`src/rtl/subleq_pkg.sv`:
```
// Shared types and constants for the SUBLEQ machine's memory arbitration logic.
package subleq_pkg;

    typedef enum logic [1:0] {
        IDLE,
        ACCESS,
        RESP
    } mem_arb_state_t;

    localparam logic OWNER_CPU = 1'b0;
    localparam logic OWNER_DBG = 1'b1;

endpackage

```
`src/rtl/arb_rr2.sv`:
```
// Two-way round-robin pick between the CPU and debug requesters.
module arb_rr2
    import subleq_pkg::*;
(
    input  logic req_cpu,
    input  logic req_dbg,
    input  logic last_owner,
    output logic grant,
    output logic owner
);

    always_comb begin
        grant = req_cpu | req_dbg;
        owner = OWNER_DBG;
        if (req_cpu && req_dbg) begin
            // On a tie the requester that did not win last time goes next.
            owner = (last_owner == OWNER_DBG) ? OWNER_CPU : OWNER_DBG;
        end else if (req_cpu) begin
            owner = OWNER_CPU;
        end
    end

endmodule

```
`src/rtl/subleq_mem_arbiter.sv`:
```
// Shares the single-port word RAM between the SUBLEQ core and the debug/loader port.
module subleq_mem_arbiter
    import subleq_pkg::*;
#(
    parameter int unsigned ADDR_W  = 8,
    parameter int unsigned DATA_W  = 32,
    parameter int unsigned STALL_W = 16
) (
    input  logic               iClock,
    input  logic               iReset,
    input  logic               iCpuReq,
    input  logic               iCpuWe,
    input  logic [ADDR_W-1:0]  iCpuAddr,
    input  logic [DATA_W-1:0]  iCpuWData,
    output logic               oCpuAck,
    output logic [DATA_W-1:0]  oCpuRData,
    input  logic               iDbgReq,
    input  logic               iDbgWe,
    input  logic [ADDR_W-1:0]  iDbgAddr,
    input  logic [DATA_W-1:0]  iDbgWData,
    output logic               oDbgAck,
    output logic [DATA_W-1:0]  oDbgRData,
    input  logic               iHalt,
    output logic [ADDR_W-1:0]  oMemAddr,
    output logic               oMemWe,
    output logic [DATA_W-1:0]  oMemWData,
    input  logic [DATA_W-1:0]  iMemRData,
    output logic               oOwner,
    output logic               oBusy,
    output logic [STALL_W-1:0] oStall
);

    mem_arb_state_t     state_q, state_d;
    logic [ADDR_W-1:0]  mem_addr_q, mem_addr_d;
    logic [DATA_W-1:0]  mem_wdata_q, mem_wdata_d;
    logic               mem_we_q, mem_we_d;
    logic               owner_q, owner_d;
    logic               busy_q, busy_d;
    logic               cpu_ack_q, cpu_ack_d;
    logic               dbg_ack_q, dbg_ack_d;
    logic [DATA_W-1:0]  cpu_rdata_q, cpu_rdata_d;
    logic [DATA_W-1:0]  dbg_rdata_q, dbg_rdata_d;
    logic [STALL_W-1:0] stall_q, stall_d;

    logic grant;
    logic win_owner;

    arb_rr2 u_arb (
        .req_cpu    (iCpuReq & ~iHalt),
        .req_dbg    (iDbgReq),
        .last_owner (owner_q),
        .grant      (grant),
        .owner      (win_owner)
    );

    always_comb begin
        state_d     = state_q;
        mem_addr_d  = mem_addr_q;
        mem_wdata_d = mem_wdata_q;
        mem_we_d    = 1'b0;
        owner_d     = owner_q;
        cpu_ack_d   = 1'b0;
        dbg_ack_d   = 1'b0;
        cpu_rdata_d = cpu_rdata_q;
        dbg_rdata_d = dbg_rdata_q;
        stall_d     = stall_q;

        unique case (state_q)
            IDLE: begin
                if (grant) begin
                    state_d = ACCESS;
                    owner_d = win_owner;
                    if (win_owner == OWNER_CPU) begin
                        mem_addr_d  = iCpuAddr;
                        mem_wdata_d = iCpuWData;
                        mem_we_d    = iCpuWe;
                    end else begin
                        mem_addr_d  = iDbgAddr;
                        mem_wdata_d = iDbgWData;
                        mem_we_d    = iDbgWe;
                    end
                end
            end
            ACCESS: begin
                // Read data is sampled here so it and the ack appear together in RESP.
                state_d = RESP;
                if (owner_q == OWNER_CPU) begin
                    cpu_ack_d   = 1'b1;
                    cpu_rdata_d = iMemRData;
                end else begin
                    dbg_ack_d   = 1'b1;
                    dbg_rdata_d = iMemRData;
                end
            end
            RESP: begin
                state_d = IDLE;
            end
            default: begin
                state_d = IDLE;
            end
        endcase

        busy_d = (state_d != IDLE);

        if (iCpuReq && !cpu_ack_q && (stall_q != {STALL_W{1'b1}})) begin
            stall_d = stall_q + 1'b1;
        end
    end

    always_ff @(posedge iClock) begin
        if (!iReset) begin
            state_q     <= IDLE;
            mem_addr_q  <= '0;
            mem_wdata_q <= '0;
            mem_we_q    <= 1'b0;
            owner_q     <= OWNER_DBG;
            busy_q      <= 1'b0;
            cpu_ack_q   <= 1'b0;
            dbg_ack_q   <= 1'b0;
            cpu_rdata_q <= '0;
            dbg_rdata_q <= '0;
            stall_q     <= '0;
        end else begin
            state_q     <= state_d;
            mem_addr_q  <= mem_addr_d;
            mem_wdata_q <= mem_wdata_d;
            mem_we_q    <= mem_we_d;
            owner_q     <= owner_d;
            busy_q      <= busy_d;
            cpu_ack_q   <= cpu_ack_d;
            dbg_ack_q   <= dbg_ack_d;
            cpu_rdata_q <= cpu_rdata_d;
            dbg_rdata_q <= dbg_rdata_d;
            stall_q     <= stall_d;
        end
    end

    assign oMemAddr  = mem_addr_q;
    assign oMemWData = mem_wdata_q;
    assign oMemWe    = mem_we_q;
    assign oOwner    = owner_q;
    assign oBusy     = busy_q;
    assign oCpuAck   = cpu_ack_q;
    assign oDbgAck   = dbg_ack_q;
    assign oCpuRData = cpu_rdata_q;
    assign oDbgRData = dbg_rdata_q;
    assign oStall    = stall_q;

endmodule

```
`config.mk`:
```
export PLATFORM = asap7
export DESIGN_NAME = subleq_mem_arbiter
export DESIGN_NICKNAME = d
export VERILOG_FILES = /design/src/rtl/subleq_pkg.sv /design/src/rtl/arb_rr2.sv /design/src/rtl/subleq_mem_arbiter.sv
export SDC_FILE = /design/constraint.sdc
export NUM_CORES = 1
export LEC_CHECK = 0
export CORE_MARGIN = 1.5
export CORE_UTILIZATION = 49
export CORNER = WC
export DETAILED_ROUTE_END_ITERATION = 8
export DONT_BUFFER_PORTS = 1
export HOLD_SLACK_MARGIN = 3.0
export PLACE_DENSITY = 0.77
export SYNTH_ARGS = -nofsm -noshare
export SYNTH_HDL_FRONTEND = slang
export SYNTH_SLANG_ARGS = --single-unit
```
`constraint.sdc`:
```
# times in ps, capacitances in fF
create_clock -name iClock -period 563 [get_ports iClock]
set_clock_uncertainty 15 [all_clocks]
set_input_delay 28.15 -clock iClock [delete_from_list [all_inputs] [get_ports iClock]]
set_output_delay 28.15 -clock iClock [all_outputs]
set_load 0.5 [all_outputs]
```
==> metrics.txt, run 1 <==
RSZ-0062 raised after global routing false; postcts setup bufs 0; max-slew violations 0; DIE AREA 284 µm²; Final Setup Violations 0; via count 7224; Critical Path Start Type register; num rows 50; Cells after Synth 780; Hold Fails Final Rpt 0; VDD IR max 0.00229 V; largest net degree at the start of global routing 125; drt pass-1 iters 4; Rel. slew slack 23.1%; CTS Sinks 127; highest-delay cell along the critical path OA211x2; grt ovf 0; hold buffer count at CTS 156; final setup TNS 0 ps; share of cells above drive strength 1 53.2%; sequential share of the synthesized area 39.4%; asr flop ratio synth 0%; Avg Inst Size Synth 0.120 µm²; DRC 0; WS Path Type reg2reg; Overall Global Routing Usage 9.22%; fin util 59.0%; synth warn 1; CTS H-tree lvls 4; CTS buffer count 17; fill count 845; Clock transition at path regs 22 ps; ANT nets after route 0; Die X 16.8 µm; drt wl/cell 2.25 µm; Critical Path, Cell by Cell INVx5, OA211x2, AND2x2, AO21x1, BUFx2, OA211x2, BUFx2; fin crit share 87.4%; area growth from synthesis to layout 17.1%; core area 187 µm²; Cell Area, Synth 93.9 µm²; routed wire length 2.38 mm; overall power 0.589 mW; measured slew at the worst slew-check pin 246 ps; Synth Register Bits 127; critical path data arrival time 577 ps; minimum period implied by the final worst setup slack 492 ps; Max Fclk 2030 MHz; Primary FF master, synth DFFHQNx1; number of diodes 0; Power Density 5350 nW/µm²; final net count 1061; hpwl dp 1.48 mm; CP required 648 ps; Hold Slack 8.83 ps; syn nets 899; Worst Path Max Fanout 41; dpl cells 732; CP endpoint kind register; non-filler instance count after layout 1055; Max stage delay on crit path 123 ps; Final Wtd Congestion 0.555; worst min path class in2reg; I/O pins 244; Initial Utilization 50.3%; DR iter-0 viols 209; CTS tree built; Vias/cell 6.85; Leakage Power 1470 nW; count of input and output buffers 0; MaxCap Viol Count 0; Root Buffer Master BUFx4; chip height 16.8 µm; clk buf depth 2; vias in the first global route 6363; status finished clean; first-pass GRT wire length 3.35 mm; Clock Latency Late Sink 122 ps; Synth cell types 25
[flip-flops by register name, indices dropped and copies added, names as in the netlist, 2 cells and up]
signal / cells
oCpuRData: 32
oDbgRData: 32
oMemWData: 32
oStall: 16
oMemAddr: 8
state_q: 2
[Yosys cell counts (all sizes together) (5+ instances only)]
master | count | share of area, %
AND2 | 52 | 4.9
NAND2 | 47 | 4.4
OR3 | 5 | 0.47
BUF | 158 | 16
DFFHQN | 127 | 39
OAI21 | 8 | 0.99
XNOR2 | 6 | 1.1
OA211 | 107 | 13
AND3 | 9 | 0.87
OR4 | 10 | 1.2
INV | 130 | 6.1
AO21 | 110 | 10
[report_power, final]
group          internal [mW]  switching [mW]
sequential             0.231         0.00783
combinational         0.0583          0.0442
clock                  0.154          0.0915
total                  0.444           0.144
[final cells by class]
type / instances / area [µm²] / share of cell area (%)
clock inverters: 9 / 0.787 / 0.716
multi-input cells: 365 / 36.3 / 33.0
repair buffers: 301 / 22.2 / 20.1
flip-flops and latches: 127 / 37.0 / 33.7
well taps: 100 / 2.92 / 2.65
inverters: 130 / 5.74 / 5.22
clock buffers: 23 / 5.03 / 4.57
[metal layers]
layer / GRT usage, % / vias up / routed length (µm)
M7: 0 / - / 0
M6: 0 / 0 / 0
M1: - / 2757 / -
M3: 17.6 / 636 / 1140
M4: 5.24 / 153 / 342
M5: 4.58 / 0 / 160
M2: 17.9 / 3678 / 732
[cell usage in the layout, fill, tap and decap left out, drive strengths merged, types with 4 or more instances in the layout]
| master | Yosys | final |
|---|---|---|
| BUF | 158 | 324 |
| INV | 130 | 139 |
| DFFHQN | 127 | 127 |
| AO21 | 110 | 110 |
| OA211 | 107 | 107 |
| AND2 | 52 | 52 |
| NAND2 | 47 | 47 |
| OR4 | 10 | 10 |
| AND3 | 9 | 9 |
| OAI21 | 8 | 8 |
| XNOR2 | 6 | 6 |
| OR3 | 5 | 5 |
| NOR2 | 4 | 4 |
[per-stage QoR]
| stage | worst slack (ps) | instance area, µm² |
|---|---|---|
| floorplan | 144 | 93.9 |
| global placement | 137 | 82.9 |
| detailed placement | 131 | 82.9 |
| CTS | 120 | 100 |
| global route | 53.3 | 110 |
| finish | 70.8 | 110 |
[kinds of logic after synthesis]
group | synth area share (%)
xor gates and xnor gates | 1.07
AOI/OAI and AO/OA | 24.8
buffers and inverters | 21.9
and+or+nand+nor | 12.8
DFF | 39.4
[critical path, delay by kind of cell (launching register included)]
kind | cells | cell delay [ps]
AOI/OAI and AO/OA | 3 | 185
buffers and inverters | 3 | 77
DFF | 1 | 110
and+or+nand+nor | 1 | 65
[final timing paths]
check | startpoint | to | slack [ps] | cells past startpoint
setup / recovery | oOwner | oMemAddr[7] | 71 | 7
hold / removal | iHalt | oOwner | 9 | 6
setup reg to reg | oOwner | oMemAddr[7] | 71 | 7
hold reg to reg | oStall[15] | oStall[15] | 71 | 1
No activity file was read; power rests on OpenSTA's default activity.
==> inputs of run 2 (changes only) <==
--- a/config.mk
+++ b/config.mk
@@ -6,12 +6,13 @@
 export NUM_CORES = 1
 export LEC_CHECK = 0
 export CORE_MARGIN = 1.5
-export CORE_UTILIZATION = 49
+export CORE_UTILIZATION = 60
 export CORNER = WC
 export DETAILED_ROUTE_END_ITERATION = 8
 export DONT_BUFFER_PORTS = 1
 export HOLD_SLACK_MARGIN = 3.0
-export PLACE_DENSITY = 0.77
+export PLACE_DENSITY = 0.89
+export RECOVER_POWER = 50
 export SYNTH_ARGS = -nofsm -noshare
 export SYNTH_HDL_FRONTEND = slang
 export SYNTH_SLANG_ARGS = --single-unit
==> run 2 against run 1 <==
The flow now finishes with violations (max-slew violations). Non-clock buffer count fell by 2. Cell area fell by 0.76%. Critical path type unchanged. Total power fell by 3.4%. Highest routed layer is now M6. Largest cell class unchanged. Sequential power barely moved. Count of clock-buffer cells in the layout rose by 2. Via count rose by 2.5%. Critical path depth did not move.
==> metrics.txt, run 2 (same netlist as run 1, synthesis figures left out) <==
status finished, violations left; violated checks max-slew violations; core area 152 µm²; fin util 72.0%; CTS tree built; Root Buffer Master BUFx4; area growth from synthesis to layout 16.3%; Clock Latency Late Sink 121 ps; drt wl/cell 2.37 µm; DRC 0; hpwl dp 1.41 mm; minimum period implied by the final worst setup slack 528 ps; CTS H-tree lvls 4; Max Fclk 1900 MHz; number of diodes 0; postcts setup bufs 0; Vias/cell 7.10; Hold Slack 20.1 ps; CTS buffer count 17; clk buf depth 2; Clock transition at path regs 21 ps; via count 7402; Switching Power 0.139 mW; max-slew violations 58; largest net degree at the start of global routing 125; Clock power frac 39.4%; vias in the first global route 6266; share of cells above drive strength 1 53.0%; Initial Utilization 62.0%; Final Wtd Congestion 0.557; DR iter-0 viols 383; CP required 649 ps; hold buffer count at CTS 152; Sequential Power Share 42.1%; Leakage Power 1460 nW; DIE AREA 241 µm²; routed wire length 2.47 mm; WS Path Type reg2reg; fin crit share 93.7%; grt ovf 0; MaxCap Viol Count 0; CTS Sinks 127; internal power 0.429 mW; Power Density 5210 nW/µm²; most common cell after layout, fill and taps aside BUFx2; num rows 45; final net count 1059; Rel. slew slack -15.0%; ANT nets after route 0; worst min path class in2reg; critical path data arrival time 613 ps; I/O pins 244; Worst Path Max Fanout 41; Final Setup Violations 0; Critical Path Start Type register; overall power 0.569 mW; count of input and output buffers 0; measured slew at the worst slew-check pin 368 ps; RSZ-0062 raised after global routing false; Gate power share 18.4%; VDD IR max 0.00228 V; final setup TNS 0 ps; Die X 15.5 µm; leading cell types in the layout, fill and taps excluded 294 x BUFx2, 129 x INVx1, 126 x DFFHQNx1; first-pass GRT wire length 3.34 mm; CP endpoint kind register; sw frac 24.4%; chip height 15.5 µm; drt pass-1 iters 4; Overall Global Routing Usage 10.8%; Hold Fails Final Rpt 0
run 2: cell types whose count changed in the layout (fill, tap and decap cells not counted):
cell,delta
INVx3,-1
BUFx2,-4
BUFx3,-2
BUFx6f,+2
BUFx4f,+4
BUFx10,+1
BUFx24,-2
INVx5,-2
BUFx5,+1
run 2: power by group through the flow:
stage	Combinational [mW]	Clock, mW	Sequential [mW]
after floorplan	0.0868	0	0.245
after global placement	0.0640	0	0.246
after detailed placement	0.0652	0	0.246
after CTS	0.0827	0.225	0.239
after global routing	0.109	0.233	0.240
final	0.105	0.225	0.240
run 2: routing by layer:
layer  share of wire (%)  global-route usage [%]  wire length, µm
M7                     0                  0.0236                0
M6                  0.16                   0.104                4
M5                   8.6                    6.66              214
M4                    12                    4.74              293
M3                    51                    21.8             1270
M2                    28                    19.5              688
run 2: path summary, 6_finish.rpt:
check,cells past startpoint,start,slack (ps),end
worst max-delay path,7,oOwner,35,oMemWData[5]
worst min-delay path,5,iCpuWData[31],20,oMemWData[31]
worst max register to register,7,oOwner,35,oMemWData[5]
worst min register to register,1,oStall[10],75,oStall[10]
run 2: per-stage QoR:
stage / setup slack, ps / instance area, µm² / cells
floorplan: 144 / 93.9 / 780
global placement: 99.6 / 82.6 / 720
detailed placement: 89.4 / 82.6 / 720
CTS: 87.3 / 99.1 / 903
global route: 11.0 / 109 / 1042
finish: 35.3 / 109 / 1042
run 2: critical path: stages (launching register included):
cell	delay [ps]
DFFHQNx2	105
INVx5	50
OA211x2	143
AND2x2	64
AO21x1	27
BUFx2	29
OA211x2	36
BUFx2	29
run 2: layout make-up:
| type | instances | area (µm²) |
|---|---|---|
| well taps | 90 | 2.62 |
| clock buffers | 25 | 4.75 |
| clock inverters | 6 | 0.510 |
| multi-input cells | 365 | 36.3 |
| fillers | 577 | 42.4 |
| inverters | 130 | 5.74 |
| repair buffers | 299 | 22.2 |
| flip-flops and latches | 127 | 37.0 |
==> inputs of run 3 (changes only) <==
--- a/config.mk
+++ b/config.mk
@@ -8,11 +8,15 @@
 export CORE_MARGIN = 1.5
 export CORE_UTILIZATION = 60
 export CORNER = WC
+export CTS_CLUSTER_SIZE = 28
 export DETAILED_ROUTE_END_ITERATION = 8
 export DONT_BUFFER_PORTS = 1
 export HOLD_SLACK_MARGIN = 3.0
 export PLACE_DENSITY = 0.89
 export RECOVER_POWER = 50
+export SETUP_SLACK_MARGIN = 40.0
 export SYNTH_ARGS = -nofsm -noshare
 export SYNTH_HDL_FRONTEND = slang
+export SYNTH_HIERARCHICAL = 1
+export SYNTH_MINIMUM_KEEP_SIZE = 0
 export SYNTH_SLANG_ARGS = --single-unit
==> run 3 against run 2 <==
Largest power group unchanged. First-iteration DRC count decreased by 41%. Cell area up 1.7%. The flow now finishes without violations. Combinational power shrank 4%. Wire length decreased by 2.3%. Sequential cell count did not move. Critical endpoint is now oMemWData[15]. Synthesized cell count up 1.3%. Utilization up 2.2 points. Sequential share of layout area fell by 0.57 points.
==> metrics.txt, run 3 <==
M4 wire len 384 µm; worst hold start iReset; overall power 0.586 mW; share of cells above drive strength 1 51.9%; Cell Area, Synth 91.4 µm²; Die X 15.3 µm; final net count 1078; Max stage delay on crit path 92 ps; list of most frequent post-synthesis cells 148 x BUFx2, 132 x INVx1, 127 x DFFHQNx1; grt ovf 0; CTS tree built; via count 7456; most common cell after layout, fill and taps aside BUFx2; status finished clean; leading area contributor after synthesis DFFHQNx1; RSZ-0062 raised after global routing false; Vias/cell 7.03; Rel. slew slack 7.49%; top-area cell type share of the netlist area 40.5%; CP required 662 ps; drt pass-1 iters 4; critical path data arrival time 600 ps; WS Path Type reg2reg; Max Fclk 1990 MHz; Final Setup Violations 0; synth warn 33; Overall Global Routing Usage 10.7%; routed wire length 2.42 mm; Synth area leaders DFFHQNx1 41%, OA211x2 14%, BUFx2 12%; CTS Sinks 127; CP endpoint kind register; chip height 15.3 µm; R2R depth 8; Final Wtd Congestion 0.590; most frequent CP cell BUFx2; Hold Fails Final Rpt 0; first-pass GRT wire length 3.20 mm; area growth from synthesis to layout 21.4%; DR iter-0 viols 225; ANT nets after route 0; Cells after Synth 790; dpl cell area 83.8 µm²; vias in the first global route 6199; sequential share of the synthesized area 40.5%; VDD IR max 0.00221 V; clk buf depth 2; hold buffer count at CTS 154; FF-to-FF setup slack 61 ps; drt wl/cell 2.28 µm; M3 wire length 1.17 mm; num rows 45; leading cell types in the layout, fill and taps excluded 298 x BUFx2, 131 x INVx1, 127 x DFFHQNx1; Finished Cell Area 111 µm²; DRT M2 WL 740 µm; final setup TNS 0 ps; Critical Path Start Type register; Critical Path, Cell by Cell INVx1, OAI21x1, BUFx2, AND2x2, AO21x1, BUFx2, OA211x2, BUFx2; Power Density 5280 nW/µm²; measured slew at the worst slew-check pin 296 ps; Hold Path Sink oStall[14]; asr flop ratio synth 0%; Clock transition at path regs 21 ps; Root Buffer Master BUFx4; Worst Path Max Fanout 42; Leakage Power 1440 nW; reg-to-reg critical path endpoint oMemWData[15]; syn nets 909; DRC 0; MaxCap Viol Count 0; postcts setup bufs 0; fin crit share 89.1%; count of input and output buffers 0; largest net degree at the start of global routing 122; DIE AREA 235 µm²; count leader, synth BUFx2; max-slew violations 0; Synth Register Bits 127; hpwl dp 1.37 mm; CTS H-tree lvls 4; I/O pins 244; core area 150 µm²; highest-delay cell along the critical path DFFHQNx1; CTS buffer count 17; Synth cell types 27; Avg Inst Size Synth 0.116 µm²; hold path depth 4; worst min path class in2reg; fill count 512; minimum period implied by the final worst setup slack 502 ps; Initial Utilization 61.1%; Clock Latency Late Sink 123 ps; FF-to-FF Start oOwner; number of diodes 0; Primary FF master, synth DFFHQNx1
==> run 3: cell count changes after synthesis, moves of 7 or more <==
cell | before | now
NAND2x1 | 47 | 110
OAI21x1 | 8 | 1
BUFx2 | 112 | 148
BUFx6f | 45 | 1
AO21x1 | 110 | 51
NOR2x1 | 3 | 12
==> run 3: final cells by class <==
class                           count  area (µm²)  share of cell area [%]
Multi-Input combinational cell    378        37.4                    33.7
Sequential cell                   127        37.0                    33.4
Timing Repair Buffer              302        22.4                    20.2
Inverter                          133        5.85                    5.27
Clock buffer                       30        5.74                    5.18
Tap cell                           90        2.62                    2.36
==> run 3: kinds of logic after synthesis <==
| logic type | share of synthesized area [%] |
|---|---|
| buffers and inverters | 18.6 |
| and+or+nand+nor | 20.6 |
| AOI/OAI and AO/OA | 20.3 |
| DFF | 40.5 |
==> run 3: how the worst max path moves through the flow <==
stage / startpoint / to / slack, ps / cells past startpoint
final: oOwner / oMemWData[15] / 61 / 8
after detailed placement: oStall[6] / oStall[10] / 123 / 4
after CTS: oOwner / oCpuRData[4] / 109 / 6
after global routing: oOwner / oMemWData[15] / 57 / 8
after global placement: oStall[6] / oStall[10] / 130 / 4
after floorplan: oStall[6] / oStall[10] / 142 / 5
==> run 3: power by group <==
group / internal [mW] / switching, mW / total (mW)
registers: 0.232 / 0.0108 / 0.243
clock network: 0.163 / 0.0794 / 0.242
logic: 0.0574 / 0.0427 / 0.101
total: 0.452 / 0.133 / 0.586
==> run 3: worst max-delay path, delay by kind of cell (launching register included) <==
family	cells	cell delay, ps
buffers and inverters	4	195
AO/OA/AOI/OAI	3	113
flip-flops	1	92
AND/OR/NAND/NOR	1	66
==> run 3: metrics by stage <==
step / hold slack (ps) / utilization [%] / instances / setup slack (ps)
after floorplan: 50.8 / - / 790 / 142
after global placement: 24.1 / 56.0 / 737 / 130
after detailed placement: 22.2 / 56.0 / 737 / 123
after CTS: -84.5 / 67.4 / 921 / 109
after global routing: 13.3 / 74.2 / 1060 / 57.2
final: 18.0 / 74.2 / 1060 / 61.2
==> run 3: layer usage <==
metal / vias up / global-route usage [%] / share of wire [%]
M4: 143 / 6.89 / 16
M2: 3803 / 21.6 / 31
M3: 742 / 20.8 / 49
M1: 2768 / - / -
M6: 0 / 0 / 0
M5: 0 / 3.15 / 5.0
M7: - / 0 / 0
